## config.mk

```make
export PLATFORM = asap7
export DESIGN_NAME = fetch_unit
export DESIGN_NICKNAME = d
export VERILOG_FILES = /design/src/rtl/cpu_pkg.sv /design/src/rtl/fetch_next_pc.sv /design/src/rtl/fetch_unit.sv
export SDC_FILE = /design/constraint.sdc
export NUM_CORES = 1
export LEC_CHECK = 0
export ABC_CLOCK_PERIOD_IN_PS = 280
export BUFFER_PORTS_ARGS = -buffer_cell BUFx3_ASAP7_75t_R
export CORE_MARGIN = 2
export CORE_UTILIZATION = 55
export CORNER = BC
export DETAILED_ROUTE_END_ITERATION = 12
export GPL_TIMING_DRIVEN = 0
export MAX_ROUTING_LAYER = M5
export PLACE_DENSITY = 0.94
export SYNTH_ARGS = -nofsm -noshare
export SYNTH_HDL_FRONTEND = slang
export SYNTH_SLANG_ARGS = --single-unit
```

## constraint.sdc

```tcl
# times in ps, capacitances in fF
create_clock -name clk -period 280 [get_ports clk]
set_input_delay 28 -clock clk [delete_from_list [all_inputs] [get_ports clk]]
set_output_delay 28 -clock clk [all_outputs]
set_load 5 [all_outputs]
```

## src/rtl/cpu_pkg.sv

```systemverilog
// cpu_pkg: opcodes, the halt sentinel word and the fetch FSM states shared by the core.
package cpu_pkg;
    localparam logic [5:0]  OP_J      = 6'h02;
    localparam logic [5:0]  OP_HALT   = 6'h3F;
    localparam logic [31:0] HALT_WORD = 32'hFC00_0000;
    typedef enum logic [1:0] {
        ST_BOOT,
        ST_RUN,
        ST_DRAIN,
        ST_HALT
    } fetch_state_t;
endpackage

```

## src/rtl/fetch_next_pc.sv

```systemverilog
// fetch_next_pc: combinational next-PC select for the fetch stage.
module fetch_next_pc
    import cpu_pkg::*;
#(
    parameter logic [31:0] START_PC = 32'h0000_0000,
    parameter logic [5:0]  HALT_OP  = OP_HALT
) (
    input  logic [31:0]  i_pc,
    input  fetch_state_t i_state,
    input  logic         i_start,
    input  logic         i_redirect,
    input  logic [31:0]  i_redirect_pc,
    input  logic         i_stall,
    input  logic [5:0]   i_opcode,
    input  logic [25:0]  i_jindex,
    output logic [31:0]  o_pc4,
    output logic [31:0]  o_next_pc
);
    logic [31:0] w_run_pc;
    assign o_pc4 = i_pc + 32'd4;
    // Stall holds the PC, but a redirect in the same cycle still wins.
    assign w_run_pc = i_redirect           ? i_redirect_pc :
                      i_stall              ? i_pc :
                      i_opcode == HALT_OP  ? i_pc :
                      i_opcode == OP_J     ? {o_pc4[31:28], i_jindex, 2'b00} :
                                             o_pc4;
    always_comb begin
        o_next_pc = i_pc;
        case (i_state)
            ST_BOOT:  o_next_pc = i_start ? START_PC : i_pc;
            ST_RUN:   o_next_pc = w_run_pc;
            ST_DRAIN: o_next_pc = i_redirect ? i_redirect_pc : i_pc;
            default:  o_next_pc = i_pc;
        endcase
    end
endmodule

```

## src/rtl/fetch_unit.sv

```systemverilog
// fetch_unit: owns the PC, fetches from instruction memory into IF/ID, and
// stops the core once a halt sentinel survives the redirect drain window.
module fetch_unit
    import cpu_pkg::*;
#(
    parameter logic [31:0] RESET_PC     = 32'hFFFF_FFFC,
    parameter logic [31:0] START_PC     = 32'h0000_0000,
    parameter int          DRAIN_CYCLES = 2,
    parameter logic [5:0]  HALT_OP      = OP_HALT
) (
    input  logic        clk,
    input  logic        rst,
    input  logic        start,
    input  logic        stall,
    input  logic        redirect,
    input  logic [31:0] redirect_pc,
    output logic [31:0] imem_addr,
    input  logic [31:0] imem_instr,
    input  logic [5:0]  imem_control,
    output logic [31:0] ifid_instr,
    output logic [31:0] ifid_pc4,
    output logic        ifid_valid,
    output logic        halted,
    output logic [31:0] fetch_count
);
    fetch_state_t r_state, w_state_nxt;
    logic [31:0] r_pc, r_ifid_instr, r_ifid_pc4, r_fetch_count;
    logic [31:0] w_pc4, w_next_pc;
    logic [2:0]  r_drain, w_drain_nxt;
    logic        r_ifid_valid, w_valid_nxt, w_is_halt, w_load;

    fetch_next_pc #(.START_PC(START_PC), .HALT_OP(HALT_OP)) u_next_pc (
        .i_pc          (r_pc),
        .i_state       (r_state),
        .i_start       (start),
        .i_redirect    (redirect),
        .i_redirect_pc (redirect_pc),
        .i_stall       (stall),
        .i_opcode      (imem_control),
        .i_jindex      (imem_instr[25:0]),
        .o_pc4         (w_pc4),
        .o_next_pc     (w_next_pc)
    );

    assign w_is_halt = imem_control == HALT_OP;
    assign w_load    = r_state == ST_RUN && !redirect && !stall && !w_is_halt;

    always_comb begin
        w_state_nxt = r_state;
        w_drain_nxt = r_drain;
        w_valid_nxt = 1'b0;
        case (r_state)
            ST_BOOT: w_state_nxt = start ? ST_RUN : ST_BOOT;
            ST_RUN: begin
                w_state_nxt = (!redirect && !stall && w_is_halt) ? ST_DRAIN : ST_RUN;
                w_drain_nxt = 3'(DRAIN_CYCLES - 1);
                w_valid_nxt = redirect ? 1'b0 : stall ? r_ifid_valid : w_load;
            end
            ST_DRAIN: begin
                w_state_nxt = redirect ? ST_RUN : (r_drain == 3'd0) ? ST_HALT : ST_DRAIN;
                w_drain_nxt = r_drain - 3'd1;
            end
            default: w_valid_nxt = r_ifid_valid;
        endcase
    end

    always_ff @(posedge clk) begin
        if (rst) begin
            r_state       <= ST_BOOT;
            r_pc          <= RESET_PC;
            r_drain       <= 3'd0;
            r_ifid_instr  <= HALT_WORD;
            r_ifid_pc4    <= 32'd0;
            r_ifid_valid  <= 1'b0;
            r_fetch_count <= 32'd0;
        end else begin
            r_state      <= w_state_nxt;
            r_pc         <= w_next_pc;
            r_drain      <= w_drain_nxt;
            r_ifid_valid <= w_valid_nxt;
            if (w_load) begin
                r_ifid_instr  <= imem_instr;
                r_ifid_pc4    <= w_pc4;
                r_fetch_count <= (r_fetch_count == 32'hFFFF_FFFF) ? r_fetch_count : r_fetch_count + 32'd1;
            end
        end
    end

    assign imem_addr   = r_pc;
    assign ifid_instr  = r_ifid_instr;
    assign ifid_pc4    = r_ifid_pc4;
    assign ifid_valid  = r_ifid_valid;
    assign halted      = r_state == ST_HALT;
    assign fetch_count = r_fetch_count;
endmodule
```

# Word-level counts from Yosys, hierarchy flattened
# Index checks and enable logic that the tools add are counted.
[totals] ff_bits=134 inputBits=75 output_inout_bits=130 word_cells=54
[classes] addsub=3 eq_ne=10 muxes=16 n_bitwise=1 n_reduce_logical=17
[ops] op="$mux 32" count=5
[ops] op="$pmux 32 s3" count=1
[ops] op="$add 32x1->32 const B" count=1
[ops] op="$add 32x3->32 const B" count=1
[ops] op="$eq 32x32->1 const B" count=1
[ops] op="$mux 28" count=1
[ops] op="$eq 6x2->1 const B" count=1
[ops] op="$eq 6x6->1 const B" count=1
[ops] op="$ne 3x3->1 const B" count=2
[ops] op="$pmux 2 s3" count=1
[ops] op="$pmux 3 s2" count=1
[ops] op="$logic_and 1x1->1" count=5
[ops] op="$reduce_and 5->1" count=1
[ops] op="$eq 2x2->1 const B" count=2
[ops] op="$mux 1" count=4
[ops] op="$mux 2" count=2
[ops] op="$ne 2x2->1 const B" count=2
[ops] op="$reduce_and 2->1" count=2
[ops] op="$reduce_bool 2->1" count=2
[ops] op="$logic_not 1->1" count=3
[ops] op="$logic_not 3->1" count=1
[ops] op="$reduce_bool 3->1" count=1
[ops] op="$sub 3x1->3 const B" count=1
[ops] op="$eq 2x1->1 const B" count=1
[ops] op="4 further kinds" count=4

# Logic depth before layout (Yosys ltp)
# Gate-level depths: netlist of the first run.
[logic_depth] word_depth=7 ltp_mapped=9 mapped_depth_nobuf=6

# Modules after synthesis
# Synthesis of the first run repeated with hierarchy kept, for this count alone.
[hier_totals] hier_cells=953 area_unflattened_um2=118.054
[by_module_without_submodules] mod="fetch_unit" instances=1 cells_each=655 area_each_um2=83.733 seq_area_each_um2=39.074
[by_module_without_submodules] mod="fetch_next_pc" instances=1 cells_each=298 area_each_um2=34.321 seq_area_each_um2=0.000

# Worst setup path after synthesis of the first run
# OpenSTA, ideal clock, no wires.
[synth_path] path_type="flip-flop to flip-flop" startpoint="register r_pc[3], in the netlist imem_addr[3]" endpoint="register r_ifid_pc4[23], in the netlist ifid_pc4[23]" setup_ps=10.1 arrival_time_ps=236.8 required_time_ps=269.9 setup_slack_ps=33.1 path_stages_with_launch=9 path_buffers=2 synth_period_minus_slack_ps=246.9 cell_sequence="DFFHQNx1 OR5x2 OR2x2 BUFx6f OR3x1 BUFx6f OR3x2 AO21x1 OA211x2"
[synth_via] elab_chain_cells=1
[synth_lines] item="start, declared" line_no="fetch_unit.sv:27" source="logic [31:0] r_pc, r_ifid_instr, r_ifid_pc4, r_fetch_count;"
[synth_lines] item="start signal, assigned" line_no="fetch_unit.sv:78" source="r_pc <= w_next_pc;"
[synth_lines] item="$add 32x3->32" line_no="fetch_next_pc.sv:20" source="assign o_pc4 = i_pc + 32'd4;"
[synth_lines] item="end signal, assigned" line_no="fetch_unit.sv:83" source="r_ifid_pc4 <= w_pc4;"
[synth_lines] item="end, declared" line_no="fetch_unit.sv:27"
# No other way between the ends.
# A chain may end at the register's enable or synchronous reset.

# Final worst setup path of the first run
[layout_path] startpoint="register r_pc[3], in the netlist imem_addr[3]" endpoint="register r_pc[18], in the netlist imem_addr[18]"
[layout_via] elab_chain_cells=6
[layout_lines] item="$add 32x3->32" line_no="fetch_next_pc.sv:20"
[layout_lines] item="$mux 28" line_no="fetch_next_pc.sv:25" source="i_opcode == OP_J ? {o_pc4[31:28], i_jindex, 2'b00} :"
[layout_lines] item="$mux 32" line_no="fetch_next_pc.sv:24" source="i_opcode == HALT_OP ? i_pc :"
[layout_lines] item="$mux 32" line_no="fetch_next_pc.sv:23" source="i_stall ? i_pc :"
[layout_lines] item="$mux 32" line_no="fetch_next_pc.sv:22" source="assign w_run_pc = i_redirect ? i_redirect_pc :"
[layout_lines] item="$pmux 32 s3" line_no="fetch_next_pc.sv:29" source="case (i_state)"
# No other way between the ends. The select of a mux whose other input is x is not followed.

==> results of run 1 <==
worst min-delay path: stages:
cell	delay (ps)
BUFx3	11
AO221x1	19
AO221x1	17
layout make-up:
cell class	count	share of cell area [%]
Inverter	140	4.49
Tap cell	100	2.14
Timing Repair Buffer	251	15.6
Sequential cell	134	28.7
Clock buffer	24	4.18
Multi-Input combinational cell	538	40.9
Clock inverter	8	0.578
Buffer	61	3.44
metal layers:
layer / vias up / share of wire (%) / track usage (%)
M7: - / 0 / -
M6: 0 / 0 / -
M5: 0 / 5.4 / 4.29
M4: 195 / 18 / 5.77
M3: 1104 / 47 / 26.0
M2: 5097 / 29 / 25.6
M1: 3588 / - / -
power by group through the flow:
stage	clock, mW	combinational, mW	sequential (mW)
after CTS	0.939	0.465	0.808
after floorplan	0	0.314	0.824
after detailed placement	0	0.446	0.829
after global placement	0	0.442	0.828
after global routing	0.962	0.483	0.810
final	0.942	0.472	0.808
how the worst max path moves through the flow:
stage | cells past startpoint | start | end | slack [ps]
2_1_floorplan | 8 | imem_addr[3] | ifid_pc4[23] | 33
3_3_place_gp | 8 | imem_addr[3] | ifid_pc4[23] | 19
3_5_place_dp | 8 | imem_addr[3] | ifid_pc4[23] | 17
4_1_cts | 8 | imem_addr[3] | imem_addr[18] | 18
5_1_grt | 8 | imem_addr[3] | ifid_pc4[23] | 9
6_report | 8 | imem_addr[3] | imem_addr[18] | 10
state kept, by name (all words and copies together) (netlist names):
register     flops
fetch_count     32
ifid_instr      32
ifid_pc4        32
ifid_valid       1
imem_addr       32
r_drain          3
r_state          2
kinds of logic (layout without fill, tap and decap cells):
family / Yosys count / count (layout) / share of synthesized area, %
simple gates: 295 / 295 / 25.8
xor+xnor: 24 / 24 / 3.67
compound gates: 219 / 219 / 23.2
buf+inv: 201 / 484 / 10.2
flops: 134 / 134 / 37.0
cell usage after synthesis, types with 5 or more instances:
| cell | instances |
|---|---|
| AND2x2 | 43 |
| AND3x1 | 36 |
| AND4x1 | 8 |
| AND5x1 | 5 |
| AO21x1 | 71 |
| AO221x1 | 24 |
| AO32x1 | 9 |
| AOI21x1 | 9 |
| BUFx2 | 57 |
| DFFHQNx1 | 134 |
| INVx1 | 140 |
| NAND2x1 | 30 |
| NOR2x1 | 17 |
| OA211x2 | 60 |
| OA21x2 | 25 |
| OAI21x1 | 11 |
| OR2x2 | 20 |
| OR3x1 | 86 |
| OR4x1 | 29 |
| OR5x1 | 12 |
| XNOR2x2 | 20 |
==> impl_results.md, run 1 <==
* Outcome: completed
* Worst hold path depth at 3
* Total power divided by cell area at about 16,000 nW/um^2
* Overflow after GRT at 0
* Multi-input gate area at around 56 sq um
* Input/output buffers at a little over 200
* Per-cell routed wire length at about 2.8 um
* Initial core utilization at a little under three fifths
* Hold violation total from the final report at 0
* Worst hold slack at around 0.23 ps
* CTS sink cnt at ~130
* Root buf cell: BUFx4
* Area share of the leading cell type in the synthesized netlist at between 30% and 40%
* Synthesized instance count at 873
* Antenna-violating nets left at 0
* Final cycle utilization of the critical path at 96.4%
* RSZ-0062 raised after global routing: no
* Reg-to-reg slack, setup at 10 ps
* Number of global-route vias before repair at ~9,000
* Register-to-Register Path Depth at 8
* Critical path's slowest cell: DFFHQNx1
* Filler cells at 771
* Wire length of the first global-routing pass at just over 5000 um
* HPWL reported at the end of detailed placement at ~2600 um
* Max Cap Viol at 0
* Power, Total at around 2.2 mW
* Predominant post-synthesis flop cell: DFFHQNx1
* Total number of nets in the final design at 1,218
* Finish-stage setup viols at 0
* Pleak at about 94 nW
* Source of the worst register-to-register timing path: imem_addr[3]
* Share of cells above drive strength 1 at between 40% and 50%
* Start point of the worst min-delay path: imem_instr[4]
* Die area at approximately 320 sq um
* Max transition margin at 82.1%
* CTS tree: done
* Synth warn at 1
* Non-filler instance count after layout at roughly 1,300
* Setup TNS at 0 ps
* Worst path cell trace: OR5x2, OR2x2, BUFx6f, OR4x1, AND2x2, AO222x2, BUFx2, OA21x2
* # resized after CTS at 0
* CTS Hold Buffers Added at 47
* M3 wire length at ~1600 um
* Switching portion of total power at approximately 28%
* Deepest level of the CTS H-tree at 4
* Critical path's largest stage delay at roughly 54 ps
* WP buf/inv at 2
* Worst IR Drop VDD at 5350 uV
* Count of inserted antenna diode cells at 0
* Area after detailed placement at 126 sq um
* Actual transition at the worst max-transition pin at roughly 57 ps
* Fin crit period at around 270 ps
* Max Clock Freq at 3.71 GHz
* Post-Syn Area per Cell at roughly 0.12 sq um
* Cts bufs inserted at 17
* M2 routed wirelength after detailed routing at between 1000 and 1500 um
* Maximum number of pins on one net before global-route repair at 17
* End-of-flow core utilization at around three quarters
* Clock power share at ~42%
* Clock input transition at the sequential cells of the worst setup and hold paths at around 12 ps
* Critical path arrival at about 330 ps
* Area of the mapped netlist at 106 sq um
* Asr flop ratio synth at 0%
* Crit start category: flip-flop
* Post-route worst setup slack at around 10 ps
* End of the worst hold path: imem_addr[6]
* Part of the power in registers at 36.4%
* Hold Crit Class: input pin to flip-flop
* Number of library cell types mapped by synthesis at 34
* Flop and latch count out of synthesis at around 130
* Leading cell type in the layout, fill and taps excluded: BUFx3
* Wirelength, routed at ~3500 um
* Area leader, netlist: DFFHQNx1
* GP Congestion at approximately 0.69
* CTS max path bufs at 2
* Die extent in x at between 15 and 20 um
* Iteration count of the initial detailed-routing pass at 6
* Total routing usage reported by global routing at between 15 and 20%
* Standard cell core area at between 150 and 200 sq um
* Mean number of vias per cell at 7.95
* Worst reg2reg endpoint: imem_addr[18]
* FP Rows at 50
* Count of buffers added by post-CTS timing repair for setup at 0
* Count of unresolved DRC violations after routing at 0
* Clock skew at between 6 and 7 ps
* Clock network latency to the later pin of the worst-skew pair at 65 ps
* Syn_nets at approximately 950
* Placed cell count at 1,177
* Count of final max-slew check failures at 0
* Vias at between 9,000 and 10,000
* Final Instance Area at between 100 and 150 sq um
* DR iter-0 viols at between 300 and 400
* Switching component of the power at 624 uW
* Data required time at the worst endpoint at roughly 340 ps
* Class of the most critical setup path: flip-flop to flip-flop
* Endpoint type of the worst setup path: flip-flop
* FF/Latch Area at slightly below 40 sq um
* Total M4 wirelength after detailed routing at between 600 and 700 um
* Pre-CTS WS at about 17 ps
* Pint at roughly 1.6 mW
* Combinational Power Share at a little over a fifth
* Overall die height at roughly 18 um
* Crit Path Max Fanout at 9
* Cell class contributing the biggest share of worst-path delay: simple AND/OR/NAND/NOR gates
* Boundary pin count at just over 200
* Ranking of synthesized cells by area: DFFHQNx1, OR3x1, OA211x2, AO21x1, INVx1
* Commonest non-fill, non-tap cells in the layout: BUFx3, INVx1, DFFHQNx1
* Area growth from synthesis to layout at 29.1%
* Proportion of synthesized chip area in sequential cells at 37.0%
No activity file was read; power rests on OpenSTA's default activity.
==> run 2, diff against run 1 <==
--- a/config.mk
+++ b/config.mk
@@ -8,12 +8,12 @@
 export ABC_CLOCK_PERIOD_IN_PS = 280
 export BUFFER_PORTS_ARGS = -buffer_cell BUFx3_ASAP7_75t_R
 export CORE_MARGIN = 2
-export CORE_UTILIZATION = 55
+export CORE_UTILIZATION = 28
 export CORNER = BC
 export DETAILED_ROUTE_END_ITERATION = 12
 export GPL_TIMING_DRIVEN = 0
 export MAX_ROUTING_LAYER = M5
-export PLACE_DENSITY = 0.94
+export PLACE_DENSITY = 0.6
 export SYNTH_ARGS = -nofsm -noshare
 export SYNTH_HDL_FRONTEND = slang
 export SYNTH_SLANG_ARGS = --single-unit
==> run 2 against run 1 <==
Effect of this change: non-clock buffer count rose by 21; critical path depth is the same; total power fell by 3.7%; sequential share of layout area shrank 0.45 points; clock power is 9.3% lower; critical path type unchanged; critical endpoint is now ifid_instr[3].
==> impl_results.md, run 2 (synthesis results as in run 1) <==
* CTS tree: done (unchanged)
* Actual transition at the worst max-transition pin at 60.8 ps (was 57.4 ps)
* GP Congestion at 0.638 (was 0.687)
* Class of the most critical setup path: flip-flop to flip-flop (unchanged)
* Root buf cell: BUFx4 (unchanged)
* Data required time at the worst endpoint at 337 ps (about the same)
* Deepest level of the CTS H-tree at 4 (unchanged)
* Total M4 wirelength after detailed routing at 426 um (was 637 um)
* Clock network latency to the later pin of the worst-skew pair at 65 ps (about the same)
* Share of cells above drive strength 1 at 46.3% (was 45.3%)
* Filler cells at 1,872 (was 771)
* Boundary pin count at 205 (unchanged)
* Per-cell routed wire length at 2.89 um (was 2.76 um)
* Commonest non-fill, non-tap cells in the layout: BUFx3, INVx1, DFFHQNx1 (unchanged)
* Outcome: completed (unchanged)
* Crit start category: flip-flop (unchanged)
* Combinational Power Share at 22.4% (was 21.2%)
* Cts bufs inserted at 17 (unchanged)
* Total number of nets in the final design at 1,239 (was 1,218)
* Count of buffers added by post-CTS timing repair for setup at 0 (unchanged)
* Final cycle utilization of the critical path at 95.0% (was 96.4%)
* Input/output buffers at 204 (unchanged)
* Count of unresolved DRC violations after routing at 0 (unchanged)
* M3 wire length at 1750 um (was 1640 um)
* Initial core utilization at 28.5% (was 56.8%)
* Total routing usage reported by global routing at 10.5% (was 16.5%)
* Leading cell type in the layout, fill and taps excluded: BUFx3 (unchanged)
* Standard cell core area at 371 sq um (was 186 sq um)
* Hold Crit Class: input pin to flip-flop (unchanged)
* Final Instance Area at 138 sq um (was 136 sq um)
* Endpoint type of the worst setup path: flip-flop (unchanged)
* Crit Path Max Fanout at 10 (was 9)
* Mean number of vias per cell at 7.27 (was 7.95)
* Fin crit period at 266 ps (was 270 ps)
* DR iter-0 viols at 220 (was 374)
* Total power divided by cell area at 15,500 nW/um^2 (was 16,300 nW/um^2)
* Setup TNS at 0 ps (unchanged)
* Finish-stage setup viols at 0 (unchanged)
* Part of the power in registers at 37.7% (was 36.4%)
* Max Clock Freq at 3.76 GHz (was 3.71 GHz)
* Die area at 548 sq um (was 319 sq um)
* Clock input transition at the sequential cells of the worst setup and hold paths at 13 ps (was 12 ps)
* Number of global-route vias before repair at 8,508 (was 9,088)
* Overall die height at 23.4 um (was 17.9 um)
* Worst IR Drop VDD at 5130 uV (was 5350 uV)
* Pint at 1.51 mW (was 1.60 mW)
* Power, Total at 2.14 mW (was 2.22 mW)
* Wirelength, routed at 3810 um (was 3460 um)
* Max transition margin at 81.0% (was 82.1%)
* RSZ-0062 raised after global routing: no (unchanged)
* CTS max path bufs at 2 (unchanged)
* Overflow after GRT at 0 (unchanged)
* Count of final max-slew check failures at 0 (unchanged)
* Switching component of the power at 634 uW (was 624 uW)
* Hold violation total from the final report at 0 (unchanged)
* FP Rows at 71 (was 50)
* CTS sink cnt at 134 (unchanged)
* Pleak at 94.0 nW (was 93.9 nW)
* Die extent in x at 23.4 um (was 17.9 um)
* Antenna-violating nets left at 0 (unchanged)
* Area growth from synthesis to layout at 31.1% (was 29.1%)
* Clock skew at 4.42 ps (was 6.67 ps)
* M2 routed wirelength after detailed routing at 1460 um (was 1000 um)
* Switching portion of total power at 29.6% (was 28.1%)
* Critical path arrival at 323 ps (was 327 ps)
* Area after detailed placement at 128 sq um (was 126 sq um)
* Wire length of the first global-routing pass at 5390 um (was 5090 um)
* Maximum number of pins on one net before global-route repair at 17 (unchanged)
* Vias at 9,590 (was 9,984)
* Count of inserted antenna diode cells at 0 (unchanged)
* Max Cap Viol at 0 (unchanged)
* Iteration count of the initial detailed-routing pass at 4 (was 6)
* HPWL reported at the end of detailed placement at 2980 um (was 2560 um)
* Reg-to-reg slack, setup at 14 ps (was 10 ps)
* Clock power share at 39.9% (was 42.4%)
==> run 2: cell types whose count changed in the layout (fill, tap and decap cells not counted) <==
cell	before	now
BUFx2	104	125
INVx3	2	6
BUFx24	4	2
INVx5	4	2
BUFx4f	1	0
CKINVDCx5p33	0	1
==> run 2: cell type report <==
cell class / count / area (sq um) / share of cell area, %
Buffer: 61 / 4.68 / 3.38
Clock buffer: 21 / 4.71 / 3.40
Timing Repair Buffer: 272 / 22.8 / 16.5
Clock inverter: 11 / 1.20 / 0.864
Sequential cell: 134 / 39.1 / 28.2
Inverter: 140 / 6.12 / 4.42
Multi-Input combinational cell: 538 / 55.7 / 40.2
Tap cell: 142 / 4.14 / 2.99
==> run 2: path summary, 6_finish.rpt <==
| path | to | startpoint | depth (start not counted) |
|---|---|---|---|
| max | ifid_instr[3] | r_state[0] | 8 |
| max reg2reg | ifid_instr[3] | r_state[0] | 8 |
| min | imem_addr[11] | redirect_pc[11] | 4 |
| min reg2reg | fetch_count[31] | fetch_count[31] | 1 |
==> run 2: worst max-delay path, cell delays in order (launching register included) <==
cell      delay, ps
DFFHQNx1         34
BUFx2            24
INVx1            17
AND3x1           27
BUFx2            30
AND2x2           28
BUFx2            30
BUFx2            32
OA211x2          26
==> run 2: timing repair <==
| item | 4_1_cts | 5_1_grt |
|---|---|---|
| hold buffers | 64 | 4 |
| endpoints found under the hold margin | 57 | 4 |
| resized for setup | 0 | 0 |
==> run 2: per-stage QoR <==
step / hold slack (ps) / util [%] / std cells / setup slack [ps]
5_1_grt: 0.908 / 37.3 / 1319 / 4.68
6_report: 3.64 / 37.3 / 1319 / 13.9
2_1_floorplan: 40.4 / - / 873 / 33.1
3_5_place_dp: 43.1 / 34.4 / 1219 / 11.6
3_3_place_gp: 41.8 / 34.4 / 1219 / 10.4
4_1_cts: 0.504 / 37.3 / 1315 / 14.2
==> run 2: power by group through the flow <==
| stage | sequential, mW | clock, mW | combinational (mW) |
|---|---|---|---|
| 3_5_place_dp | 0.829 | 0 | 0.455 |
| 4_1_cts | 0.807 | 0.860 | 0.478 |
| 5_1_grt | 0.809 | 0.884 | 0.496 |
| 6_report | 0.807 | 0.854 | 0.478 |
| 2_1_floorplan | 0.824 | 0 | 0.314 |
| 3_3_place_gp | 0.829 | 0 | 0.454 |
==> run 2: metal layers <==
metal | global-route usage [%] | part of all wire (%) | up-vias
M4 | 3.77 | 11 | 129
M7 | - | 0 | -
M5 | 2.88 | 4.7 | 0
M6 | - | 0 | 0
M2 | 17.5 | 38 | 5163
M1 | - | - | 3629
M3 | 15.4 | 46 | 669
==> run 3, diff against run 2 <==
--- a/config.mk
+++ b/config.mk
@@ -7,6 +7,7 @@
 export LEC_CHECK = 0
 export ABC_CLOCK_PERIOD_IN_PS = 280
 export BUFFER_PORTS_ARGS = -buffer_cell BUFx3_ASAP7_75t_R
+export CORE_ASPECT_RATIO = 0.75
 export CORE_MARGIN = 2
 export CORE_UTILIZATION = 28
 export CORNER = BC
==> run 3 against run 2 <==
Effect of this change: register-to-register slack better by 2 ps; sequential cell count unchanged; clock-buffer cell count up 4; final area about the same; core utilization up 0.27 points; critical path depth unchanged; sequential share of layout area about the same; via count up 0.35%; die area up 0.30%; clock power up 44%; highest routed layer unchanged; non-clock buffer count down 31; global-route usage up 0.072 points; largest power group unchanged.
==> impl_results.md, run 3 (synthesis results as in run 1) <==
* Setup TNS at 0 ps (unchanged)
* Hold violation total from the final report at 0 (unchanged)
* Hold Crit Class: input pin to flip-flop (unchanged)
* Critical path arrival at 318 ps (was 323 ps)
* Switching component of the power at 678 uW (was 634 uW)
* CTS tree: done (unchanged)
* Clock network latency to the later pin of the worst-skew pair at 62 ps (was 65 ps)
* Cts bufs inserted at 17 (unchanged)
* Endpoint type of the worst setup path: flip-flop (unchanged)
* Maximum number of pins on one net before global-route repair at 17 (unchanged)
* RSZ-0062 raised after global routing: no (unchanged)
* GP Congestion at 0.651 (was 0.638)
* Start point of the worst min-delay path: redirect_pc[22] (was redirect_pc[11])
* Max Cap Viol at 0 (unchanged)
* CTS Hold Buffers Added at 37 (was 64)
* Worst hold path depth at 4 (unchanged)
* Beginning of the critical path: imem_addr[3] (was r_state[0])
* Pint at 1.83 mW (was 1.51 mW)
* Switching portion of total power at 27.0% (was 29.6%)
* Total number of nets in the final design at 1,208 (was 1,239)
* Die extent in x at 26.4 um (was 23.4 um)
* CTS sink cnt at 134 (unchanged)
* DR iter-0 viols at 296 (was 220)
* Area after detailed placement at 127 sq um (was 128 sq um)
* Clock input transition at the sequential cells of the worst setup and hold paths at 12 ps (was 13 ps)
* Crit start category: flip-flop (unchanged)
* Max transition margin at 82.0% (was 81.0%)
* Worst reg2reg endpoint: imem_addr[18] (was ifid_instr[3])
* Count of unresolved DRC violations after routing at 0 (unchanged)
* Iteration count of the initial detailed-routing pass at 4 (unchanged)
* Die area at 550 sq um (was 548 sq um)
* Deepest level of the CTS H-tree at 4 (unchanged)
* Outcome: completed (unchanged)
* Count of inserted antenna diode cells at 0 (unchanged)
* HPWL reported at the end of detailed placement at 3020 um (was 2980 um)
* Clock skew at 5.68 ps (was 4.42 ps)
* Vias at 9,624 (was 9,590)
* Combinational Power Share at 18.8% (was 22.4%)
* Boundary pin count at 205 (unchanged)
* Register-to-Register Path Depth at 8 (unchanged)
* Pleak at 95.7 nW (was 94.0 nW)
* Final Instance Area at 138 sq um (about the same)
* Class of the most critical setup path: flip-flop to flip-flop (unchanged)
* FF/Latch Area at 39.1 sq um (unchanged)
* Initial core utilization at 28.7% (was 28.5%)
* Total power divided by cell area at 18,100 nW/um^2 (was 15,500 nW/um^2)
* Mean number of vias per cell at 7.59 (was 7.27)
* Clock power share at 49.0% (was 39.9%)
* Root buf cell: BUFx8 (was BUFx4)
* Wirelength, routed at 3830 um (was 3810 um)
* Total routing usage reported by global routing at 10.6% (was 10.5%)
* Share of cells above drive strength 1 at 44.9% (was 46.3%)
* Max Clock Freq at 3.79 GHz (was 3.76 GHz)
* Source of the worst register-to-register timing path: imem_addr[3] (was r_state[0])
* Fin crit period at 264 ps (was 266 ps)
* Finish-stage setup viols at 0 (unchanged)
* End of the worst hold path: imem_addr[22] (was imem_addr[11])
* # resized after CTS at 0 (unchanged)
* FP Rows at 61 (was 71)
* CTS max path bufs at 2 (unchanged)
* Reg-to-reg slack, setup at 16 ps (was 14 ps)
* Input/output buffers at 204 (unchanged)
* Antenna-violating nets left at 0 (unchanged)
* Worst IR Drop VDD at 5870 uV (was 5130 uV)
* Number of global-route vias before repair at 8,347 (was 8,508)
* Part of the power in registers at 32.2% (was 37.7%)
* Filler cells at 1,844 (was 1,872)
* Commonest non-fill, non-tap cells in the layout: BUFx3, INVx1, DFFHQNx1 (unchanged)
* Multi-input gate area at 55.7 sq um (unchanged)
* Standard cell core area at 368 sq um (was 371 sq um)
* Crit Path Max Fanout at 9 (was 10)
* Per-cell routed wire length at 3.02 um (was 2.89 um)
* Count of buffers added by post-CTS timing repair for setup at 0 (unchanged)
* Actual transition at the worst max-transition pin at 57.7 ps (was 60.8 ps)
* Data required time at the worst endpoint at 334 ps (was 337 ps)
* Count of final max-slew check failures at 0 (unchanged)
* Leading cell type in the layout, fill and taps excluded: BUFx3 (unchanged)
* Overflow after GRT at 0 (unchanged)
* Area growth from synthesis to layout at 31.2% (was 31.1%)
* Final cycle utilization of the critical path at 94.3% (was 95.0%)
* Wire length of the first global-routing pass at 5350 um (was 5390 um)
* Overall die height at 20.8 um (was 23.4 um)
run 3: through the flow:
stage          hold slack, ps  util, %  std cells  power [mW]  worst slack, ps
5_1_grt                 0.753     37.6       1268        2.56             9.67
3_3_place_gp             41.8     34.5       1199        1.28             16.9
6_report                0.282     37.6       1268        2.51             15.9
3_5_place_dp             42.4     34.5       1199        1.29             16.6
4_1_cts                 0.109     37.6       1268        2.52             19.0
2_1_floorplan            40.4        -        873        1.14             33.1
run 3: metal layers:
metal	wire, um	global-route usage (%)
M2	1600	19.5
M3	1540	13.6
M4	502	4.32
M5	190	2.80
M6	0	-
M7	0	-
run 3: power groups by stage:
stage | Clock, mW | Sequential, mW | Combinational, mW
floorplan | 0 | 0.824 | 0.314
global placement | 0 | 0.829 | 0.456
detailed placement | 0 | 0.829 | 0.458
CTS | 1.24 | 0.809 | 0.472
global route | 1.27 | 0.810 | 0.488
finish | 1.23 | 0.809 | 0.471
run 3: worst max-delay path, cell delays in order (launching register included):
cell and delay, ps:
DFFHQNx1 53, OR5x2 52, OR2x2 22, BUFx6f 16
OR4x1 34, AND2x2 19, AO222x2 28, BUFx2 14
OA21x2 16
run 3: worst max-delay path by stage:
stage / end / cells after the start
after global placement: ifid_instr[6] / 8
after detailed placement: ifid_instr[7] / 8
final: imem_addr[18] / 8
after CTS: ifid_instr[5] / 8
after floorplan: ifid_pc4[23] / 8
after global routing: ifid_instr[6] / 8
run 3: area by class of cell:
class                           instances  share of cell area (%)
Clock buffer                           25                    5.72
Clock inverter                          7                   0.663
Multi-Input combinational cell        538                    40.2
Sequential cell                       134                    28.2
Buffer                                 61                    3.38
Inverter                              140                    4.42
Timing Repair Buffer                  241                    14.8
Tap cell                              122                    2.57
